### config.mk
export PLATFORM = ihp-sg13g2
export DESIGN_NAME = ddr_rd_arbiter_flat
export DESIGN_NICKNAME = d
export VERILOG_FILES = /design/src/rtl/ddr_rd_arbiter_pkg.sv /design/src/rtl/ddr_rd_arbiter_if.sv /design/src/rtl/ddr_rd_arbiter_ctx.sv /design/src/rtl/ddr_rd_arbiter.sv /design/src/flat_wrapper.sv
export SDC_FILE = /design/constraint.sdc
export NUM_CORES = 1
export LEC_CHECK = 0
export BUFFER_PORTS_ARGS = -buffer_cell sg13g2_buf_2
export CELL_PAD_IN_SITES_DETAIL_PLACEMENT = 1
export CELL_PAD_IN_SITES_GLOBAL_PLACEMENT = 2
export CORE_ASPECT_RATIO = 1.5
export CORE_UTILIZATION = 26
export DETAILED_ROUTE_END_ITERATION = 6
export GPL_TIMING_DRIVEN = 1
export MAX_ROUTING_LAYER = Metal4
export PLACE_DENSITY = 0.7
export SETUP_SLACK_MARGIN = 0.02
export SLEW_MARGIN = 20
export SYNTH_ARGS = -nofsm -noshare
export SYNTH_HDL_FRONTEND = slang
export SYNTH_SLANG_ARGS = --single-unit
### constraint.sdc
create_clock -name clk -period 5.04 [get_ports clk]
set_input_delay 0.252 -clock clk [delete_from_list [all_inputs] [get_ports clk]]
set_output_delay 0.252 -clock clk [all_outputs]
set_load 0.05 [all_outputs]
### src/rtl/ddr_rd_arbiter_pkg.sv
// ddr_rd_arbiter_pkg
// Shared definitions for the DDR read-master arbiter: FSM state encoding,
// burst geometry and grant-select encoding.
package ddr_rd_arbiter_pkg;

    typedef enum logic [1:0] {
        ST_ARB  = 2'd0,
        ST_LOAD = 2'd1,
        ST_NEXT = 2'd2
    } arb_state_e;

    // One burst = 16 beats x 64 bit.
    localparam int DEF_BYTES_PER_BURST = 128;

    // Burst counts are converted to byte offsets by shifting, so the burst
    // size must be a power of two.
    function automatic int burst_shift(input int bytes_per_burst);
        return $clog2(bytes_per_burst);
    endfunction

    localparam int BURST_SHIFT = burst_shift(DEF_BYTES_PER_BURST);

    localparam logic SEL_WEI = 1'b0;
    localparam logic SEL_FTM = 1'b1;

endpackage

### src/rtl/ddr_rd_arbiter_if.sv
// ddr_rd_arbiter_if
// Handshake to the single DDR AXI read master.
//   RSTART_REG  : start level, held until the master reports END
//   RADDR_REG   : chunk start byte address
//   RNBURST_REG : chunk burst count
//   RDONE_REG   : END level from the read master
// Modports: master = arbiter side, slave = read-master side.
interface ddr_rd_arbiter_if;
    logic        RSTART_REG;
    logic [31:0] RADDR_REG;
    logic [31:0] RNBURST_REG;
    logic        RDONE_REG;

    modport master (
        output RSTART_REG,
        output RADDR_REG,
        output RNBURST_REG,
        input  RDONE_REG
    );

    modport slave (
        input  RSTART_REG,
        input  RADDR_REG,
        input  RNBURST_REG,
        output RDONE_REG
    );
endinterface

### src/rtl/ddr_rd_arbiter_ctx.sv
// ddr_rd_ctx
// One requester context: accepts a request, tracks the next byte address
// and the remaining bursts, offers the next chunk size min(UNIT, rem) and
// pulses done when the request is exhausted.
// Ports:
//   clk, rstn                  clock / async active-low reset
//   req_valid/req_ready        request handshake (ready = context free)
//   req_addr, req_nburst       request start address and total bursts
//   chunk_end                  arbiter saw END for a chunk of this context
//   active, addr, cn           context state and next chunk size
//   done                       one-cycle pulse, request finished
module ddr_rd_ctx #(
    parameter int UNIT       = 32,
    parameter int ADDR_WIDTH = 32,
    parameter int NB_WIDTH   = 18,
    parameter int SHIFT      = 7
) (
    input  logic                  clk,
    input  logic                  rstn,
    input  logic                  req_valid,
    output logic                  req_ready,
    input  logic [ADDR_WIDTH-1:0] req_addr,
    input  logic [NB_WIDTH-1:0]   req_nburst,
    input  logic                  chunk_end,
    output logic                  active,
    output logic [ADDR_WIDTH-1:0] addr,
    output logic [NB_WIDTH-1:0]   cn,
    output logic                  done
);

    localparam logic [NB_WIDTH-1:0] UNIT_NB = NB_WIDTH'(UNIT);

    logic                  active_q, active_d;
    logic [ADDR_WIDTH-1:0] addr_q, addr_d;
    logic [NB_WIDTH-1:0]   rem_q, rem_d;
    logic                  fin_q, fin_d;
    logic                  done_q, done_d;
    logic [NB_WIDTH-1:0]   cn_w;
    logic                  accept;
    logic                  last;

    assign cn_w   = (rem_q > UNIT_NB) ? UNIT_NB : rem_q;
    assign last   = (rem_q == cn_w);
    assign accept = req_valid & ~active_q;

    // done is registered on the END edge so it is visible during the
    // arbiter's first NEXT cycle; the context itself is advanced at the
    // end of that cycle (fin_q), before the arbiter returns to ARB.
    always_comb begin
        active_d = active_q;
        addr_d   = addr_q;
        rem_d    = rem_q;
        fin_d    = chunk_end;
        done_d   = chunk_end & last;
        if (accept) begin
            addr_d   = req_addr;
            rem_d    = req_nburst;
            active_d = (req_nburst != '0);
            if (req_nburst == '0) begin
                done_d = 1'b1;
            end
        end
        if (fin_q) begin
            addr_d = addr_q + (ADDR_WIDTH'(cn_w) << SHIFT);
            rem_d  = rem_q - cn_w;
            if (rem_d == '0) begin
                active_d = 1'b0;
            end
        end
    end

    always_ff @(posedge clk or negedge rstn) begin
        if (!rstn) begin
            active_q <= 1'b0;
            addr_q   <= '0;
            rem_q    <= '0;
            fin_q    <= 1'b0;
            done_q   <= 1'b0;
        end else begin
            active_q <= active_d;
            addr_q   <= addr_d;
            rem_q    <= rem_d;
            fin_q    <= fin_d;
            done_q   <= done_d;
        end
    end

    assign req_ready = ~active_q;
    assign active    = active_q;
    assign addr      = addr_q;
    assign cn        = cn_w;
    assign done      = done_q;

endmodule

### src/rtl/ddr_rd_arbiter.sv
// ddr_rd_arbiter
// Shares the DDR read master between the weight loader (wei) and the
// feature-map loader (ftm). Requests are cut into unit-sized chunks and
// arbitration is redone after every chunk; a requester whose destination
// buffer is full is skipped. gnt_sel/gnt_valid steer returning beats.
// Ports:
//   clk, rstn                          clock / async active-low reset
//   wei_req_*, ftm_req_*               request handshakes
//   wb_full, fb_full                   destination buffer full
//   wei_done, ftm_done                 request-finished pulses
//   ddr                                read-master handshake (master modport)
//   gnt_valid, gnt_sel                 chunk in flight / owner (0 wei, 1 ftm)
//   busy                               any context active or FSM not idle
// Build option: DDR_ARB_WEI_PRIO_EN -- fixed priority to wei instead of
// round-robin when both requesters are eligible.
//
// state | meaning
// ARB   | pick an eligible requester, latch its chunk
// LOAD  | RSTART_REG high, address/count held, wait for RDONE_REG
// NEXT  | start dropped, context advanced, wait for RDONE_REG low
module ddr_rd_arbiter
    import ddr_rd_arbiter_pkg::*;
#(
    parameter int UNIT_BURSTS_WEI = 32,
    parameter int UNIT_BURSTS_FTM = 1024,
    parameter int BYTES_PER_BURST = ddr_rd_arbiter_pkg::DEF_BYTES_PER_BURST,
    parameter int ADDR_WIDTH      = 32,
    parameter int NB_WIDTH        = 18
) (
    input  logic                  clk,
    input  logic                  rstn,
    input  logic                  wei_req_valid,
    output logic                  wei_req_ready,
    input  logic [ADDR_WIDTH-1:0] wei_req_addr,
    input  logic [NB_WIDTH-1:0]   wei_req_nburst,
    input  logic                  ftm_req_valid,
    output logic                  ftm_req_ready,
    input  logic [ADDR_WIDTH-1:0] ftm_req_addr,
    input  logic [NB_WIDTH-1:0]   ftm_req_nburst,
    input  logic                  wb_full,
    input  logic                  fb_full,
    output logic                  wei_done,
    output logic                  ftm_done,
    ddr_rd_arbiter_if.master      ddr,
    output logic                  gnt_valid,
    output logic                  gnt_sel,
    output logic                  busy
);

    localparam int SHIFT = burst_shift(BYTES_PER_BURST);

    logic                  w_active, f_active;
    logic [ADDR_WIDTH-1:0] w_addr, f_addr;
    logic [NB_WIDTH-1:0]   w_cn, f_cn;
    logic                  elig_w, elig_f;
    logic                  pick_ftm;
    logic                  chunk_end;

    arb_state_e            state_q, state_d;
    logic                  sel_q, sel_d;
    logic [ADDR_WIDTH-1:0] caddr_q, caddr_d;
    logic [NB_WIDTH-1:0]   cn_q, cn_d;
    logic                  rstart_q, rstart_d;
    logic                  gnt_valid_q, gnt_valid_d;

    assign chunk_end = (state_q == ST_LOAD) & ddr.RDONE_REG;

    ddr_rd_ctx #(
        .UNIT       (UNIT_BURSTS_WEI),
        .ADDR_WIDTH (ADDR_WIDTH),
        .NB_WIDTH   (NB_WIDTH),
        .SHIFT      (SHIFT)
    ) u_ctx_wei (
        .clk        (clk),
        .rstn       (rstn),
        .req_valid  (wei_req_valid),
        .req_ready  (wei_req_ready),
        .req_addr   (wei_req_addr),
        .req_nburst (wei_req_nburst),
        .chunk_end  (chunk_end & (sel_q == SEL_WEI)),
        .active     (w_active),
        .addr       (w_addr),
        .cn         (w_cn),
        .done       (wei_done)
    );

    ddr_rd_ctx #(
        .UNIT       (UNIT_BURSTS_FTM),
        .ADDR_WIDTH (ADDR_WIDTH),
        .NB_WIDTH   (NB_WIDTH),
        .SHIFT      (SHIFT)
    ) u_ctx_ftm (
        .clk        (clk),
        .rstn       (rstn),
        .req_valid  (ftm_req_valid),
        .req_ready  (ftm_req_ready),
        .req_addr   (ftm_req_addr),
        .req_nburst (ftm_req_nburst),
        .chunk_end  (chunk_end & (sel_q == SEL_FTM)),
        .active     (f_active),
        .addr       (f_addr),
        .cn         (f_cn),
        .done       (ftm_done)
    );

    // Buffer-full only matters at the arbitration point; a chunk already
    // in LOAD runs to completion.
    assign elig_w = w_active & ~wb_full;
    assign elig_f = f_active & ~fb_full;

`ifdef DDR_ARB_WEI_PRIO_EN
    assign pick_ftm = elig_f & ~elig_w;
`else
    // rr_q holds the last granted requester; on a tie the other one wins.
    // Reset value ftm makes wei win the first tie.
    logic rr_q, rr_d;

    assign rr_d     = chunk_end ? sel_q : rr_q;
    assign pick_ftm = elig_f & (~elig_w | (rr_q == SEL_WEI));

    always_ff @(posedge clk or negedge rstn) begin
        if (!rstn) begin
            rr_q <= SEL_FTM;
        end else begin
            rr_q <= rr_d;
        end
    end
`endif

    always_comb begin
        state_d     = state_q;
        sel_d       = sel_q;
        caddr_d     = caddr_q;
        cn_d        = cn_q;
        rstart_d    = rstart_q;
        gnt_valid_d = gnt_valid_q;
        case (state_q)
            ST_ARB: begin
                if (elig_w | elig_f) begin
                    sel_d       = pick_ftm ? SEL_FTM : SEL_WEI;
                    caddr_d     = pick_ftm ? f_addr : w_addr;
                    cn_d        = pick_ftm ? f_cn : w_cn;
                    rstart_d    = 1'b1;
                    gnt_valid_d = 1'b1;
                    state_d     = ST_LOAD;
                end
            end
            ST_LOAD: begin
                if (ddr.RDONE_REG) begin
                    rstart_d    = 1'b0;
                    gnt_valid_d = 1'b0;
                    state_d     = ST_NEXT;
                end
            end
            ST_NEXT: begin
                if (!ddr.RDONE_REG) begin
                    state_d = ST_ARB;
                end
            end
            default: begin
                rstart_d    = 1'b0;
                gnt_valid_d = 1'b0;
                state_d     = ST_ARB;
            end
        endcase
    end

    always_ff @(posedge clk or negedge rstn) begin
        if (!rstn) begin
            state_q     <= ST_ARB;
            sel_q       <= SEL_WEI;
            caddr_q     <= '0;
            cn_q        <= '0;
            rstart_q    <= 1'b0;
            gnt_valid_q <= 1'b0;
        end else begin
            state_q     <= state_d;
            sel_q       <= sel_d;
            caddr_q     <= caddr_d;
            cn_q        <= cn_d;
            rstart_q    <= rstart_d;
            gnt_valid_q <= gnt_valid_d;
        end
    end

    assign ddr.RSTART_REG  = rstart_q;
    assign ddr.RADDR_REG   = 32'(caddr_q);
    assign ddr.RNBURST_REG = 32'(cn_q);
    assign gnt_valid       = gnt_valid_q;
    assign gnt_sel         = sel_q;
    assign busy            = w_active | f_active | (state_q != ST_ARB);

endmodule

### src/flat_wrapper.sv
// flat-port wrapper written by rule: the top's interface ports become plain ports
module ddr_rd_arbiter_flat import ddr_rd_arbiter_pkg::*;
#(
    parameter int UNIT_BURSTS_WEI = 32,
    parameter int UNIT_BURSTS_FTM = 1024,
    parameter int BYTES_PER_BURST = ddr_rd_arbiter_pkg::DEF_BYTES_PER_BURST,
    parameter int ADDR_WIDTH      = 32,
    parameter int NB_WIDTH        = 18
)
  (clk, rstn, wei_req_valid, wei_req_ready, wei_req_addr, wei_req_nburst, ftm_req_valid, ftm_req_ready, ftm_req_addr, ftm_req_nburst, wb_full, fb_full, wei_done, ftm_done, gnt_valid, gnt_sel, busy, ddr_RSTART_REG, ddr_RADDR_REG, ddr_RNBURST_REG, ddr_RDONE_REG);
  ddr_rd_arbiter_if ddr_i ();
  input  logic clk;
  input  logic rstn;
  input  logic wei_req_valid;
  output logic wei_req_ready;
  input  logic [ADDR_WIDTH-1:0] wei_req_addr;
  input  logic [NB_WIDTH-1:0] wei_req_nburst;
  input  logic ftm_req_valid;
  output logic ftm_req_ready;
  input  logic [ADDR_WIDTH-1:0] ftm_req_addr;
  input  logic [NB_WIDTH-1:0] ftm_req_nburst;
  input  logic wb_full;
  input  logic fb_full;
  output logic wei_done;
  output logic ftm_done;
  output logic gnt_valid;
  output logic gnt_sel;
  output logic busy;
  output wire logic [$bits(ddr_i.RSTART_REG)-1:0] ddr_RSTART_REG;
  output wire logic [$bits(ddr_i.RADDR_REG)-1:0] ddr_RADDR_REG;
  output wire logic [$bits(ddr_i.RNBURST_REG)-1:0] ddr_RNBURST_REG;
  input wire logic [$bits(ddr_i.RDONE_REG)-1:0] ddr_RDONE_REG;
  assign ddr_RSTART_REG = ddr_i.RSTART_REG;
  assign ddr_RADDR_REG = ddr_i.RADDR_REG;
  assign ddr_RNBURST_REG = ddr_i.RNBURST_REG;
  assign ddr_i.RDONE_REG = ddr_RDONE_REG;
  ddr_rd_arbiter #(.UNIT_BURSTS_WEI(UNIT_BURSTS_WEI), .UNIT_BURSTS_FTM(UNIT_BURSTS_FTM), .BYTES_PER_BURST(BYTES_PER_BURST), .ADDR_WIDTH(ADDR_WIDTH), .NB_WIDTH(NB_WIDTH)) u_core (.clk(clk), .rstn(rstn), .wei_req_valid(wei_req_valid), .wei_req_ready(wei_req_ready), .wei_req_addr(wei_req_addr), .wei_req_nburst(wei_req_nburst), .ftm_req_valid(ftm_req_valid), .ftm_req_ready(ftm_req_ready), .ftm_req_addr(ftm_req_addr), .ftm_req_nburst(ftm_req_nburst), .wb_full(wb_full), .fb_full(fb_full), .wei_done(wei_done), .ftm_done(ftm_done), .ddr(ddr_i), .gnt_valid(gnt_valid), .gnt_sel(gnt_sel), .busy(busy));
endmodule
* Word-level counts from Yosys, hierarchy flattened
Cells that the tools add are included.
** Word-level totals
- Flip-flop bits (word level) :: 161
- Bits of input ports :: 107
- Output and inout port bits :: 72
** Operators by class
- Add/sub/neg operators :: 4
- Magnitude comparators :: 2
- Equal/unequal tests :: 7
- Mux-type cells :: 30
- Bitwise operators :: 22
- Reductions and logical operators :: 13
** Operators with widths (count)
- $mux W32 :: 5
- $mux W18 :: 7
- $logic_not A18 Y1 :: 4
- $add A32 B25 Y32 :: 2
- $eq A18 B18 Y1 :: 2
- $reduce_bool A18 Y1 :: 2
- $sub A18 B18 Y18 :: 2
- $gt A18 B11 Y1 const B :: 1
- $gt A18 B6 Y1 const B :: 1
- $mux W1 :: 13
- $and A1 B1 Y1 :: 10
- $not A1 Y1 :: 8
- $mux W2 :: 3
- $pmux W2 S3 :: 1
- $reduce_and A3 Y1 :: 2
- $reduce_bool A2 Y1 :: 3
- $ne A2 B2 Y1 const B :: 2
- $or A1 B1 Y1 :: 4
- $pmux W1 S3 :: 1
- $eq A2 B1 Y1 const B :: 1
- $eq A2 B2 Y1 const B :: 1
- $logic_not A2 Y1 :: 1
- $ne A2 B1 Y1 const B :: 1
- $reduce_and A2 Y1 :: 1

* Logic depth before layout (Yosys ltp)
Gate-level depths: netlist of run 1.
- Depth in word-level cells :: 6
- Mapped depth :: 14

* Cells and area by module
Synthesis of run 1 repeated with hierarchy kept, for this count alone.
** Unflattened totals
- Cell total of the unflattened synthesis :: 1040
- Area, all modules :: 17344.2 µm²
** Modules (own cells, without submodules)
- ddr_rd_ctx (u_core.u_ctx_ftm) :: instances 1, cells an instance 455, area an instance 6451.1 µm², sequential area each 2596.4 µm²
- ddr_rd_ctx (u_core.u_ctx_wei) :: instances 1, cells an instance 379, area an instance 5751.0 µm², sequential area each 2596.4 µm²
- ddr_rd_arbiter :: instances 1, cells an instance 206, area an instance 5142.0 µm², sequential area each 2694.4 µm²

* Worst setup path after synthesis of run 1
Ideal clock, no wire load.
- Path type :: reg-to-reg
- Start point :: register u_core.u_ctx_ftm.rem_q[12]
- End point :: register u_core.u_ctx_ftm.addr_q[19], in the netlist u_core.u_ctx_ftm.addr[19]
- Arrival :: 1836 ps
- Required time :: 4902 ps
- Path slack :: 3065 ps
- Cell stages (with the launch flop) :: 15
- Buffers on the path :: 5
- Path through :: dfrbpq_1 -> nor4_2 -> and2_1 -> nand3_1 -> buf_4 -> or2_1 -> buf_4 -> a221oi_1 -> a221oi_1 -> buf_4 -> a221oi_1 -> buf_4 -> buf_16 -> nand3_1 -> a221oi_1
** Between the ends
- Cells in the longest elaborated chain, start to end :: 4
** RTL lines
- start: declaration :: line ddr_rd_arbiter_ctx.sv:35 : logic [NB_WIDTH-1:0] rem_q, rem_d;
- start signal: assignment :: line ddr_rd_arbiter_ctx.sv:82 : rem_q <= rem_d;
- $gt A18 B11 Y1 :: line ddr_rd_arbiter_ctx.sv:42 : assign cn_w = (rem_q > UNIT_NB) ? UNIT_NB : rem_q;
- $mux W18 * :: line ddr_rd_arbiter_ctx.sv:42
- $add A32 B25 Y32 * :: line ddr_rd_arbiter_ctx.sv:64 : addr_d = addr_q + (ADDR_WIDTH'(cn_w) << SHIFT);
- $mux W32 * :: line ddr_rd_arbiter_ctx.sv:63 : if (fin_q) begin
- end signal: assignment :: line ddr_rd_arbiter_ctx.sv:81 : addr_q <= addr_d;
- end: declaration :: line ddr_rd_arbiter_ctx.sv:34 : logic [ADDR_WIDTH-1:0] addr_q, addr_d;
Every way passes the cells marked *; elsewhere a longest branch is shown, timed or not.
A chain may end at the register's enable or synchronous reset.

* Worst setup path in the final report of run 1
- Start point :: register u_core.u_ctx_ftm.rem_q[14]
- End point :: register u_core.u_ctx_ftm.addr_q[19], in the netlist u_core.u_ctx_ftm.addr[19]
** Between the ends
- Cells in the longest elaborated chain, start to end :: 4
** RTL lines (line)
- $gt A18 B11 Y1 :: ddr_rd_arbiter_ctx.sv:42
- $mux W18 :: ddr_rd_arbiter_ctx.sv:42
- $add A32 B25 Y32 :: ddr_rd_arbiter_ctx.sv:64
- $mux W32 :: ddr_rd_arbiter_ctx.sv:63
No other way between the ends.

==> run summary, run 1 <==
The run finished, with violations left. The checks that failed: max-fanout violations. Clock skew on the completed layout was measured at 0.02537 ns. The clock reaches the later pin of the worst-skew pair after between 0.3 and 0.4 ns. The share of cells above drive strength 1 is 0.1702. The total power divided by cell area is 308.6 nW/µm².

The worst setup path is captured at a flop. Setup repair after global routing left no endpoint under its margin. The netlist area before placement is approximately 16,000 µm².

From synthesis to final layout, the design area changed by 22.05%. The quantity of I/O buffers inserted on ports came out at between 150 and 200. The number of buffers inserted during clock tree synthesis is around 50. The global-route wire length before repair is ~68,000 µm. In this run the post-CTS setup repair buffer count came out at 0. The min-delay analysis places its worst path in the category input pin to flop. TritonCTS built the clock tree.

The max-slew violation total from the final report came out at 0. The number of antenna violations at the first check in global routing is 0. For this floorplan the total number of well-tap instances is 0. The area after detailed placement is ~17,000 µm². The cell chosen for the clock root is sg13g2_buf_16. The finished cells cover 19,370 µm². Hold repair after CTS inserted 0 buffers. After the first detailed-routing iteration, the DRC count stood at about 450. The I/O pin count is around 180.

The worst setup path is of the flop to flop kind. The reported leakage power is approximately 2600 nW. The routed design could run at a clock period as short as between 2 and 3 ns. The worst hold slack across all endpoints is 0.1118 ns. The transition time at the pin with the least slew margin came out at 0.6069 ns. The utilization after layout came out at 0.3226.

The cell count after synthesis came out at between 1,000 and 1,500. The final setup violation count is 0. The count of placed standard cells including taps is approximately 1,200. For the worst setup path, the data arrival time is 2.87 ns. Excluding fillers, the count of instances in the completed layout stands at approximately 1,300. The share of synthesized area occupied by flip-flops and latches came out at 0.4753.

The routed design uses 803 µm of Metal4 wire. The total power of the final layout came out at about 6.0 mW. The clock drives roughly 150 sinks. The area of the placeable core came out at around 60,000 µm². The worst setup path is launched from a flop. Once routing completed, OpenROAD measured the worst setup slack at between 2 and 2.5 ns.

The distinct cell type count of the synthesized netlist came out at 36. The number of hold violations in the final report is 0. The clock-pin transition on the worst setup and hold timing paths is 0.02 ns. The total DRC errors in the routed layout is 0. The worst-case register-to-register setup slack is 2.32 ns. Dividing the detail-routed wire length by the instance count gives 36.21 µm.

The detail route stage leaves a number of antenna-violating nets equal to 0. The average via count per standard cell came out at between 6 and 7. The post-DP HPWL came out at 37,220 µm. The residual overflow from global routing is 0.

The setup TNS after final layout came out at 0 ns. The top cell types in the final layout, fill and taps aside, are 157 x sg13g2_buf_2, 154 x sg13g2_dfrbpq_1, 118 x sg13g2_o21ai_1. The number of nets in the layout is 1,366. The max-fanout violation count came out at 1. Summed over all layers, the routed wires come to 45,740 µm. The worst-case clock buffer depth came out at 3. The via count of the first global-routing pass is ~8,800.

The biggest fanout along the worst timing path is 8. The routed via count came out at 8,323. VDD sags by at most about 7 mV. The normalized max-slew margin came out at 0.7579.

Each instance of the synthesized netlist takes up on average about 15 µm². The total inserted antenna cells is 0. The final weighted congestion in routability-driven placement is between 0.6 and 0.7. The post-cts resize count came out at 0.

The width of the die is between 200 and 250 µm. For the worst setup path, the data required time is slightly above 5 ns. The number of warnings issued by yosys is 1. The post-placement setup slack is around 2.4 ns. The library cell used most frequently in the layout, excluding fill and tap cells, is sg13g2_buf_2.

The post-synthesis register bit count is approximately 150. Dividing the final minimum period by the clock period gives 0.5394. The standard-cell row count is 79. The pin count of the biggest net entering global routing came out at 17. The overall track demand over capacity in global routing is 0.1039. The initial core utilization came out at 0.2643. The max-cap check violation count is 0.

The detailed-router iteration count before antenna repair came out at 4. The vertical die dimension is 337.6 µm. The routed length on Metal3 is about 18,000 µm. Based on the critical path, the design can be clocked at up to roughly 0.37 GHz.

The H-tree level count is 5. The die outline area came out at 79,930 µm². The detailed router put a total of about 26,000 µm of wire on Metal2.
cell type report:
class / count / area [µm²]
clock buffer: 49 / 2223
clock inverter: 6 / 32.66
fill: 4336 / 40680
inverter: 102 / 555.2
multi-input combinational: 681 / 6768
sequential: 154 / 7544
tie: 21 / 152.4
timing repair buffer: 250 / 2099
critical path, cell delays in order (launching register included):
cell	delay, ns
sg13g2_dfrbpq_1	0.19
sg13g2_nor4_2	0.31
sg13g2_nand4_1	0.17
sg13g2_a221oi_1	0.35
sg13g2_nor3_1	0.13
sg13g2_a22oi_1	0.13
sg13g2_nand4_1	0.34
sg13g2_a221oi_1	0.44
sg13g2_buf_1	0.24
sg13g2_nand3_1	0.11
sg13g2_a221oi_1	0.14
routing by layer:
| metal | vias to the layer above | track usage | part of all wire |
|---|---|---|---|
| Metal4 | 0 | 0.001390 | 0.018 |
| Metal1 | 4210 | - | - |
| Metal2 | 3994 | 0.2020 | 0.58 |
| Metal3 | 119 | 0.1076 | 0.40 |
| Metal5 | - | - | 0 |
report_power, final:
| group | internal, mW | switching, mW |
|---|---|---|
| Clock | 1.41 | 0.516 |
| Sequential | 2.29 | 0.303 |
| Combinational | 0.481 | 0.977 |
final timing paths:
check | from | end | cells past startpoint
max | u_core.u_ctx_ftm.rem_q[14]$_DFFE_PN0P_ | u_core.u_ctx_ftm.addr[19]$_DFFE_PN0P_ | 10
min in group asynchronous | rstn | u_core.u_ctx_wei.addr[14]$_DFFE_PN0P_ | 1
min | ftm_req_addr[2] | u_core.u_ctx_ftm.addr[2]$_DFFE_PN0P_ | 3
max reg2reg | u_core.u_ctx_ftm.rem_q[14]$_DFFE_PN0P_ | u_core.u_ctx_ftm.addr[19]$_DFFE_PN0P_ | 10
max in group asynchronous | rstn | u_core.ddr.RADDR_REG[5]$_DFFE_PN0P_ | 6
min reg2reg | u_core.cn_q[6]$_DFFE_PN0P_ | u_core.cn_q[6]$_DFFE_PN0P_ | 2
synthesized netlist by cell type:
| master | number | area share |
|---|---|---|
| sg13g2_or4_1 | 8 | 0.0073 |
| sg13g2_tielo | 1 | 0.00046 |
| sg13g2_nand3_1 | 48 | 0.027 |
| sg13g2_nand4_1 | 15 | 0.010 |
| sg13g2_nor2_1 | 72 | 0.033 |
| sg13g2_mux2_1 | 13 | 0.015 |
| sg13g2_buf_4 | 13 | 0.012 |
| sg13g2_buf_8 | 1 | 0.0015 |
| sg13g2_and2_1 | 24 | 0.014 |
| sg13g2_dfrbpq_1 | 154 | 0.48 |
| sg13g2_nor4_2 | 4 | 0.0055 |
| sg13g2_nand2_1 | 78 | 0.036 |
| sg13g2_a21oi_2 | 1 | 0.00091 |
| sg13g2_and4_1 | 5 | 0.0046 |
| sg13g2_nand3b_1 | 1 | 0.00080 |
| sg13g2_nand2_2 | 1 | 0.00069 |
| sg13g2_nor2_2 | 2 | 0.0014 |
| sg13g2_nor4_1 | 24 | 0.016 |
| sg13g2_o21ai_1 | 118 | 0.067 |
| sg13g2_buf_2 | 9 | 0.0051 |
| sg13g2_a22oi_1 | 81 | 0.055 |
| sg13g2_nand2b_1 | 14 | 0.0080 |
| sg13g2_xnor2_1 | 7 | 0.0064 |
| sg13g2_a21oi_1 | 46 | 0.026 |
| sg13g2_or3_1 | 5 | 0.0040 |
| sg13g2_a21o_1 | 14 | 0.011 |
| sg13g2_nor2b_1 | 10 | 0.0057 |
| sg13g2_inv_1 | 102 | 0.035 |
| sg13g2_nor3_1 | 26 | 0.015 |
| sg13g2_buf_16 | 1 | 0.0029 |
| sg13g2_or2_1 | 10 | 0.0057 |
| sg13g2_and3_1 | 9 | 0.0072 |
| sg13g2_buf_1 | 91 | 0.042 |
| sg13g2_xor2_1 | 4 | 0.0037 |
| sg13g2_a221oi_1 | 40 | 0.037 |
| sg13g2_mux2_2 | 1 | 0.0013 |
state kept, by name, summed over array words and instances (netlist names), 2 cells and up:
register	flops
u_core.u_ctx_wei.addr	32
u_core.ddr.RADDR_REG	32
u_core.state_q	2
u_core.u_ctx_ftm.rem_q	18
u_core.cn_q	11
u_core.u_ctx_wei.rem_q	18
u_core.u_ctx_ftm.addr	32
kinds of logic after synthesis:
| group | count (synthesis) | share of synthesized area |
|---|---|---|
| other | 1 | 0.0004573 |
| AND/OR/NAND/NOR | 356 | 0.2022 |
| flip-flops | 154 | 0.4753 |
| AO/OA/AOI/OAI | 300 | 0.1978 |
| multiplexers | 14 | 0.01612 |
| buffers and inverters | 217 | 0.09797 |
| XOR/XNOR | 11 | 0.01006 |
No activity file was read; power rests on OpenSTA's default activity.
==> run 2, diff against run 1 <==
--- a/config.mk
+++ b/config.mk
@@ -5,6 +5,7 @@
 export SDC_FILE = /design/constraint.sdc
 export NUM_CORES = 1
 export LEC_CHECK = 0
+export ABC_AREA = 1
 export BUFFER_PORTS_ARGS = -buffer_cell sg13g2_buf_2
 export CELL_PAD_IN_SITES_DETAIL_PLACEMENT = 1
 export CELL_PAD_IN_SITES_GLOBAL_PLACEMENT = 2
@@ -13,7 +14,7 @@
 export DETAILED_ROUTE_END_ITERATION = 6
 export GPL_TIMING_DRIVEN = 1
 export MAX_ROUTING_LAYER = Metal4
-export PLACE_DENSITY = 0.7
+export PLACE_DENSITY = 0.71
 export SETUP_SLACK_MARGIN = 0.02
 export SLEW_MARGIN = 20
 export SYNTH_ARGS = -nofsm -noshare
==> constraint.sdc (replaced) <==
create_clock -name clk -period 2.6 [get_ports clk]
set_input_delay 0.13 -clock clk [delete_from_list [all_inputs] [get_ports clk]]
set_output_delay 0.13 -clock clk [all_outputs]
set_load 0.05 [all_outputs]
==> run summary, run 2 <==
The flow ran to the end, but the final reports show violations. The final reports fail on max-fanout violations, negative setup slack. The transition time at the pin with the least slew margin came out at 0.3901 ns (-0.2169 ns). The switching power is 2.896 mW (+61%). The later-pin clock latency in the skew report was 0.30 ns (about the same).

The sequential share of power came out at 0.428 (-0.005). The cell sitting at the root of the clock tree is a sg13g2_buf_16. The path type of the worst setup path is flop to flop. The mean routed wirelength per cell is 30.68 µm (-15%). The initial core utilization came out at 0.2651 (+0.0007625). The netlist area before placement came out at 14,800 µm² (-6.7%). The kind of cell adding the most delay to the critical path is buffers and inverters.

The area of the placeable core is 55,850 µm² (-7.0%). The reg-to-reg startpoint is u_core.u_ctx_ftm.rem_q[15]$_DFFE_PN0P_. The fraction of Metal3 tracks used by global routing came out at 0.1085 (+0.0009106). Sorting the synthesized cells by area gives the leading types as sg13g2_dfrbpq_1 51%, sg13g2_nand2_1 11%, sg13g2_o21ai_1 6.2%, sg13g2_a22oi_1 5.6%, sg13g2_nand3_1 4.6%.

The post-DP HPWL is 33,410 µm (-10%). The max-cap check violation count came out at 0 (unchanged). Among all flip-flop cells after synthesis, the most frequent one is sg13g2_dfrbpq_1. The total power of the final layout came to 10.60 mW (+77%). The slowest stage of the critical path belongs to the cell sg13g2_dfrbpq_1.

The routed via count came out at 8,375 (+0.62%). The synthesized instance count was 1,022 (-2.9%). The total inserted antenna cells came to 0 (unchanged). The achievable frequency is 0.3544 GHz (-3.7%). Leaving out fill and tap cells, the most frequent cell in the layout is sg13g2_buf_1. The biggest fanout along the worst timing path came out at 4 (-4). The total DRC errors in the routed layout is 0 (unchanged).

The worst-case clock buffer depth is 3 (unchanged). The vertical die dimension came out at 327.2 µm (-3.1%). In the layout the commonest cells are 202 x sg13g2_buf_1, 194 x sg13g2_nand2_1, 165 x sg13g2_buf_2. The maximum single-stage delay on the critical path came to 0.17 ns (-0.27 ns). The cell-internal power was 7.699 mW (+84%). The depth of the worst hold-timing path came out at 3 (unchanged).

The peak supply drop is 13.82 mV (+95%). The total power divided by cell area came out at 518.8 nW/µm² (+68%). The number of well taps is 0 (unchanged). The average via count per standard cell was 5.853 (-11%). The standard-cell row count came out at 76 (-3.8%).

After global routing, the most crowded layer is Metal2. The total number of clock tree sinks came out at 154 (unchanged). The overall track demand over capacity in global routing is 0.1015 (-0.002423).

The number of warnings issued by yosys came out at 1 (unchanged). The least setup slack across all paths after layout came to -0.2217 ns (-2.543 ns). The clock-pin transition on the worst setup and hold timing paths came to 0.02 ns (about the same). The final setup violation count came out at 2 (+2). The share of total power consumed by net switching is 0.2733 (-0.02721). The pin count of the biggest net entering global routing came out at 17 (unchanged). The dominant cell type by area after synthesis is sg13g2_dfrbpq_1. In this run the critical register-to-register path is captured at u_core.u_ctx_ftm.addr[8]$_DFFE_PN0P_. The worst-case register-to-register setup slack came to -0.22 ns (-2.54 ns). The class of the worst hold path is input pin to flop. The combined buffer and inverter count along the critical path is 24 (+23). Setup repair after global routing could not meet its margin everywhere. The share of Yosys cell area claimed by the top area cell type came to 0.5097 (+0.03437). The beginning of the worst hold path is wei_req_nburst[4].

After synthesis, the most frequently instantiated cells are 215 x sg13g2_nand2_1, 154 x sg13g2_dfrbpq_1, 118 x sg13g2_inv_1. The startpoint type of the worst setup path is a flop. The width of the die is 229.8 µm (-2.9%). The final clock period utilization by the worst path came out at 1.085 (+0.5458). The number of buffers inserted during clock tree synthesis came out at 49 (unchanged). The H-tree level count came out at 5 (unchanged).

The wire length reported by the detailed router came to 43,900 µm (-4.0%). The worst endpoint data arrival time is 3.00 ns (+0.13 ns). The die outline area came to 75,210 µm² (-5.9%). The quantity of I/O buffers inserted on ports is 157 (unchanged).

The global-route wire length before repair is 62,410 µm (-7.9%). The reported leakage power is 2226 nW (-13%). The detailed-router iteration count before antenna repair came out at 5 (+1). The distinct cell type count of the synthesized netlist came out at 31 (-14%).

The post-synthesis area per instance came out at 14.49 µm² (-3.9%). The number of antenna violations at the first check in global routing came to 0 (unchanged). The share of power burned in combinational logic came to 0.220 (-0.024). The power share of the clock group is 0.352 (+0.029). The worst setup path is captured at a flop.

The Metal4 track demand over resource is 0.0009608 (-0.0004295). The endpoint required time on the critical path was 2.77 ns (-2.42 ns). The share of cells above drive strength 1 came out at 0.2041 (+0.03382). In the post-synthesis netlist, the cell with the most instances is sg13g2_nand2_1.

The number of DRC markers in iteration 0 is 362 (-20%). The max-fanout violation count is 1 (unchanged). The final weighted congestion in routability-driven placement came out at 0.6281 (+1.2%). The number of hold violations in the final report came out at 0 (unchanged). The utilization after layout came to 0.3658 (+0.04317). The via count of the first global-routing pass was 8,615 (-2.2%). The number of nets in the layout is 1,534 (+12%). The worst clock skew came out at 0.008889 ns (-0.01648 ns). In this design, the critical path's most frequently occurring cell is sg13g2_buf_1.

The residual overflow from global routing came out at 0 (unchanged). The CTS tree is built. The layout-stage area growth over the synthesis result is 37.98%. The final period demand of the worst path came out at 2.822 ns (+0.1030 ns). The worst hold path endpoint is u_core.u_ctx_wei.rem_q[4]$_DFFE_PN0P_. The length in cells of the worst reg-to-reg path came to 33 (+23).

The Metal2 capacity usage during global routing came to 0.1935 (-0.008456). The I/O pin count is 179 (unchanged). The post-synthesis register bit count was 154 (unchanged). The max-slew violation total from the final report is 0 (unchanged). The normalized max-slew margin came out at 0.8444 (+0.08650).

The share of synthesized area occupied by flip-flops and latches is 0.5097 (+0.03437). The post-route antenna net violation count is 0 (unchanged).
-- run 2: cell families (layout without fill, tap and decap cells) --
logic type	count (synthesis)	count (layout)	share of synthesized area
buf+inv	186	575	0.07882
flops	154	154	0.5097
mux	7	7	0.008581
other cells	1	21	0.0004904
simple gates	444	444	0.2442
xor+xnor	16	16	0.01569
compound gates	214	214	0.1425
-- run 2: power by group through the flow --
stage,Sequential (mW),Clock [mW],Combinational (mW)
6_report,4.53,3.73,2.34
5_1_grt,4.61,3.87,2.59
4_1_cts,4.53,3.76,2.29
3_5_place_dp,4.55,0,2.25
3_3_place_gp,4.54,0,2.21
2_1_floorplan,4.76,0,1.20
-- run 2: per-layer routing --
layer   vias to the layer above  routed length, µm
Metal5                        -                  0
Metal3                      156              17320
Metal1                     4317                  -
Metal2                     3902              25320
Metal4                        0               1255
-- run 2: metrics by stage --
stage                     area [µm²]  setup TNS (ns)  worst slack (ns)  cells  hold WS [ns]
after floorplan                14950               0            0.2258   1042        0.2123
after global placement         16670       -0.007913         -0.004803   1243        0.2793
after detailed placement       16670         -0.2733          -0.08081   1243        0.2811
after CTS                      19620               0           0.01897   1358     0.0003987
after global routing           20430          -3.464           -0.3661   1431      0.001520
final                          20430         -0.4080           -0.2217   1431       0.03402
-- run 2: worst min-delay path, delay by kind of cell --
family | cells | cell delay (ns)
AOI/OAI and AO/OA | 1 | 0.04
and+or+nand+nor | 1 | 0.05
buffers and inverters | 1 | 0.06
-- run 2: how the worst max path moves through the flow --
stage	start	endpoint	slack [ns]	cells after the start
floorplan	u_core.u_ctx_wei.rem_q[13]$_DFFE_PN0P_	u_core.u_ctx_wei.addr[28]$_DFFE_PN0P_	0.23	20
global placement	u_core.u_ctx_wei.rem_q[13]$_DFFE_PN0P_	u_core.u_ctx_wei.addr[28]$_DFFE_PN0P_	-0.005	20
detailed placement	u_core.u_ctx_wei.rem_q[13]$_DFFE_PN0P_	u_core.u_ctx_wei.addr[31]$_DFFE_PN0P_	-0.08	20
CTS	u_core.u_ctx_wei.rem_q[13]$_DFFE_PN0P_	u_core.u_ctx_wei.addr[31]$_DFFE_PN0P_	0.02	22
global route	u_core.u_ctx_ftm.rem_q[15]$_DFFE_PN0P_	u_core.u_ctx_ftm.addr[15]$_DFFE_PN0P_	-0.37	29
finish	u_core.u_ctx_ftm.rem_q[15]$_DFFE_PN0P_	u_core.u_ctx_ftm.addr[8]$_DFFE_PN0P_	-0.22	33
-- run 2: area by class of cell --
cell class / instances / area (µm²)
clock inverters: 6 / 32.66
clock buffers: 49 / 2223
flip-flops and latches: 154 / 7555
tie cells: 21 / 152.4
multi-input cells: 681 / 6261
fillers: 4031 / 35420
inverters: 119 / 658.6
repair buffers: 401 / 3544
-- run 2: repair_timing --
item | in CTS | in global routing
endpoints found under the hold margin | 26 | 3
hold buffers | 25 | 3
pin swaps | 3 | 25
gates resized for setup | 2 | 64
endpoints found under the setup margin | 14 | 25
setup buffers | 35 | 80
==> run 3, diff against run 2 <==
--- a/config.mk
+++ b/config.mk
@@ -14,7 +14,7 @@
 export DETAILED_ROUTE_END_ITERATION = 6
 export GPL_TIMING_DRIVEN = 1
 export MAX_ROUTING_LAYER = Metal4
-export PLACE_DENSITY = 0.71
+export PLACE_DENSITY_LB_ADDON = 0.05
 export SETUP_SLACK_MARGIN = 0.02
 export SLEW_MARGIN = 20
 export SYNTH_ARGS = -nofsm -noshare
==> constraint.sdc (replaced) <==
create_clock -name clk -period 3 [get_ports clk]
set_input_delay 0.15 -clock clk [delete_from_list [all_inputs] [get_ports clk]]
set_output_delay 0.15 -clock clk [all_outputs]
set_load 0.05 [all_outputs]
==> run summary, run 3 (same netlist as run 2, synthesis figures left out) <==
The max-cap check violation count came out at 0 (unchanged). The number of nets in the layout came to 1,412 (-8.0%). The peak supply drop came out at 11.38 mV (-18%). The total power divided by cell area is 475.4 nW/µm² (-8.4%).

STA classifies the critical path endpoint as a flop. The final clock period utilization by the worst path came out at 0.9095 (-0.1758). The share of total power consumed by net switching is 0.2738 (+0.0004801).

The standard-cell row count came to 76 (unchanged). The final cell area excluding filler cells came out at 19,200 µm² (-6.0%). The maximum single-stage delay on the critical path is 0.21 ns (+0.04 ns). For this design, the slowest cell found on the critical path is sg13g2_dfrbpq_1. The routed via count was 7,511 (-10%). The number of well taps came out at 0 (unchanged).

The width of the die is 229.8 µm (unchanged). The post-DP HPWL came to 34,030 µm (+1.8%). The endpoint required time on the critical path is 3.16 ns (+0.39 ns). The reg-to-reg startpoint is u_core.u_ctx_wei.rem_q[13]$_DFFE_PN0P_.

The I/O pin count came out at 179 (unchanged). Setup repair after global routing could not meet its margin everywhere. The wire length reported by the detailed router came out at 42,230 µm (-3.8%). The total power of the final layout was 9.126 mW (-14%). The wire length the detailed router placed on Metal2 is 23,930 µm (-5.5%). The detailed-router iteration count before antenna repair is 4 (-1).

The final setup violation count came out at 0 (-2). The normalized max-slew margin was 0.8473 (+0.002839). The number of hold violations in the final report came out at 0 (unchanged). The final period demand of the worst path came out at 2.728 ns (-0.09325 ns). The quantity of I/O buffers inserted on ports came out at 157 (unchanged). The overall track demand over capacity in global routing is 0.1029 (+0.001384). The share of power burned in combinational logic came out at 0.212 (-0.008).

The worst-case register-to-register setup slack came out at 0.27 ns (+0.49 ns). The kind of cell adding the most delay to the critical path is simple AND/OR/NAND/NOR gates. The number of DRC markers in iteration 0 came out at 282 (-22%). The length in cells of the worst reg-to-reg path was 23 (-30%). The worst-case clock buffer depth was 3 (unchanged). The pin count of the biggest net entering global routing came out at 17 (unchanged). The tightest min-delay check is of the input pin to flop type. The number of fill cells was 4,052 (+0.52%). The mean routed wirelength per cell came to 32.26 µm (+5.2%). The routed length on Metal3 is 18,010 µm (+4.0%). TritonCTS built the clock tree. The total inserted antenna cells is 0 (unchanged).

The total DRC errors in the routed layout is 0 (unchanged). The total number of clock tree sinks is 154 (unchanged). The non-filler instance count after layout came out at 1,309 (-8.5%). The switching power came out at 2.498 mW (-14%). The max-fanout violation count came out at 1 (unchanged). The number of antenna violations at the first check in global routing is 0 (unchanged). The final reports fail on max-fanout violations. The post-route antenna net violation count is 0 (unchanged). The global-route wire length before repair is 62,660 µm (+0.40%). The final weighted congestion in routability-driven placement came out at 0.6139 (-2.3%).

The clock-pin transition on the worst setup and hold timing paths was 0.02 ns (about the same). The worst endpoint data arrival time is 2.89 ns (-0.11 ns). The footprint of the multi-input gates is 6118 µm² (-2.3%). The area after detailed placement is 16,490 µm² (-1.0%). The sequential share of power is 0.432 (+0.004). The share of cells above drive strength 1 came out at 0.1833 (-0.02071). The count of cell instances traversed by the critical path was 23 (-30%). The most frequent standard cell in the layout excluding fill and tap cells is sg13g2_nand2_1.

The Metal4 wire length is 292 µm (-77%). The layout-stage area growth over the synthesis result came out at 29.67%. The achievable frequency is 0.3665 GHz (+3.4%). The worst clock skew was 0.004231 ns (-0.004658 ns). The area of the placeable core came out at 55,850 µm² (unchanged). The die outline area came out at 75,210 µm² (unchanged). The biggest fanout along the worst timing path was 5 (+1). The count of placed standard cells including taps came out at 1,219 (-1.9%).

In this run the worst setup path begins at u_core.u_ctx_wei.rem_q[13]$_DFFE_PN0P_. The H-tree level count is 5 (unchanged). In the layout the commonest cells are 212 x sg13g2_nand2_1, 165 x sg13g2_buf_2, 154 x sg13g2_dfrbpq_1. The root buffer cell chosen for the clock tree is sg13g2_buf_16. The residual overflow from global routing is 0 (unchanged). The number of buffers inserted during clock tree synthesis came out at 49 (unchanged). The vertical die dimension came out at 327.2 µm (unchanged). The worst hold slack across all endpoints came out at 0.03410 ns (+0.00008580 ns).

STA classifies the critical path startpoint as a flop. The critical register-to-register path endpoint is u_core.u_ctx_wei.addr[26]$_DFFE_PN0P_. Following the worst setup path forward leads to its endpoint at u_core.u_ctx_wei.addr[26]$_DFFE_PN0P_. The run finished, with violations left. The average via count per standard cell is 5.738 (-2.0%).

The area taken by flip-flops and latches is 7544 µm² (-0.14%). The critical path goes through nor2_2 > nand3_1 > nor2_2 > inv_2 > nor2_2 > nand3_1 > nor2_2 > a21oi_2 > nand2_2 > nand3_1 > nand3_1 > nand2_2 > nand2_2 > nand4_1 > buf_4 > nor3_2 > nand4_1 > nor3_2 > buf_1 > buf_1 > nand2_1 > xor2_1 > o21ai_1. The initial core utilization came to 0.2651 (unchanged). The transition time at the pin with the least slew margin came to 0.3829 ns (-0.007119 ns).

The setup path with the least slack is of type flop to flop. The power share of the clock group was 0.356 (+0.004). The max-slew violation total from the final report came out at 0 (unchanged). The utilization after layout is 0.3437 (-0.02203). The reported leakage power is 2299 nW (+3.3%). The later-pin clock latency in the skew report was 0.29 ns (about the same).

The via count of the first global-routing pass is 8,408 (-2.4%). The cell-internal power is 6.625 mW (-14%). The combined buffer and inverter count along the critical path is 4 (-83%).
run 3: power by group through the flow:
stage	sequential (mW)	clock (mW)	combinational [mW]
floorplan	4.12	0	1.04
global placement	3.98	0	1.93
detailed placement	3.98	0	1.94
CTS	3.96	3.28	1.96
global route	4.02	3.39	2.16
finish	3.95	3.25	1.93
run 3: layout make-up:
type	count	share of cell area
Tie cell	21	0.007939
Timing Repair Buffer	279	0.1290
Inverter	119	0.03384
Clock inverter	6	0.001701
Multi-Input combinational cell	681	0.3187
Sequential cell	154	0.3930
Clock buffer	49	0.1158
run 3: worst min-delay path by stage:
stage	cells after the start	startpoint	slack, ns	end
3_3_place_gp	2	u_core.cn_q[6]$_DFFE_PN0P_	0.29	u_core.cn_q[6]$_DFFE_PN0P_
4_1_cts	3	ftm_req_nburst[6]	0.0003	u_core.u_ctx_ftm.rem_q[6]$_DFFE_PN0P_
6_report	2	ddr_RDONE_REG	0.03	u_core.state_q[0]$_DFFE_PN0P_
5_1_grt	2	wei_req_addr[4]	0.005	u_core.u_ctx_wei.addr[4]$_DFFE_PN0P_
3_5_place_dp	2	u_core.cn_q[6]$_DFFE_PN0P_	0.29	u_core.cn_q[6]$_DFFE_PN0P_
2_1_floorplan	1	ddr_RDONE_REG	0.23	u_core.state_q[0]$_DFFE_PN0P_
run 3: what timing repair did:
action,CTS,global route
hold buffers,16,0
setup buffers,0,19
hold endpoints to repair,16,0
endpoints found under the setup margin,0,17
resized for setup,0,12
run 3: stage by stage:
stage | setup slack (ns) | TNS, ns
4_1_cts | 0.08322 | 0
6_report | 0.2716 | 0
2_1_floorplan | 0.6258 | 0
3_3_place_gp | 0.1621 | 0
5_1_grt | -0.002996 | -0.005454
3_5_place_dp | 0.09528 | 0
run 3: metal layers:
layer	part of all wire	vias up	track usage
Metal1	-	4065	-
Metal3	0.43	40	0.1155
Metal5	0	-	-
Metal2	0.57	3406	0.1904
Metal4	0.0069	0	0
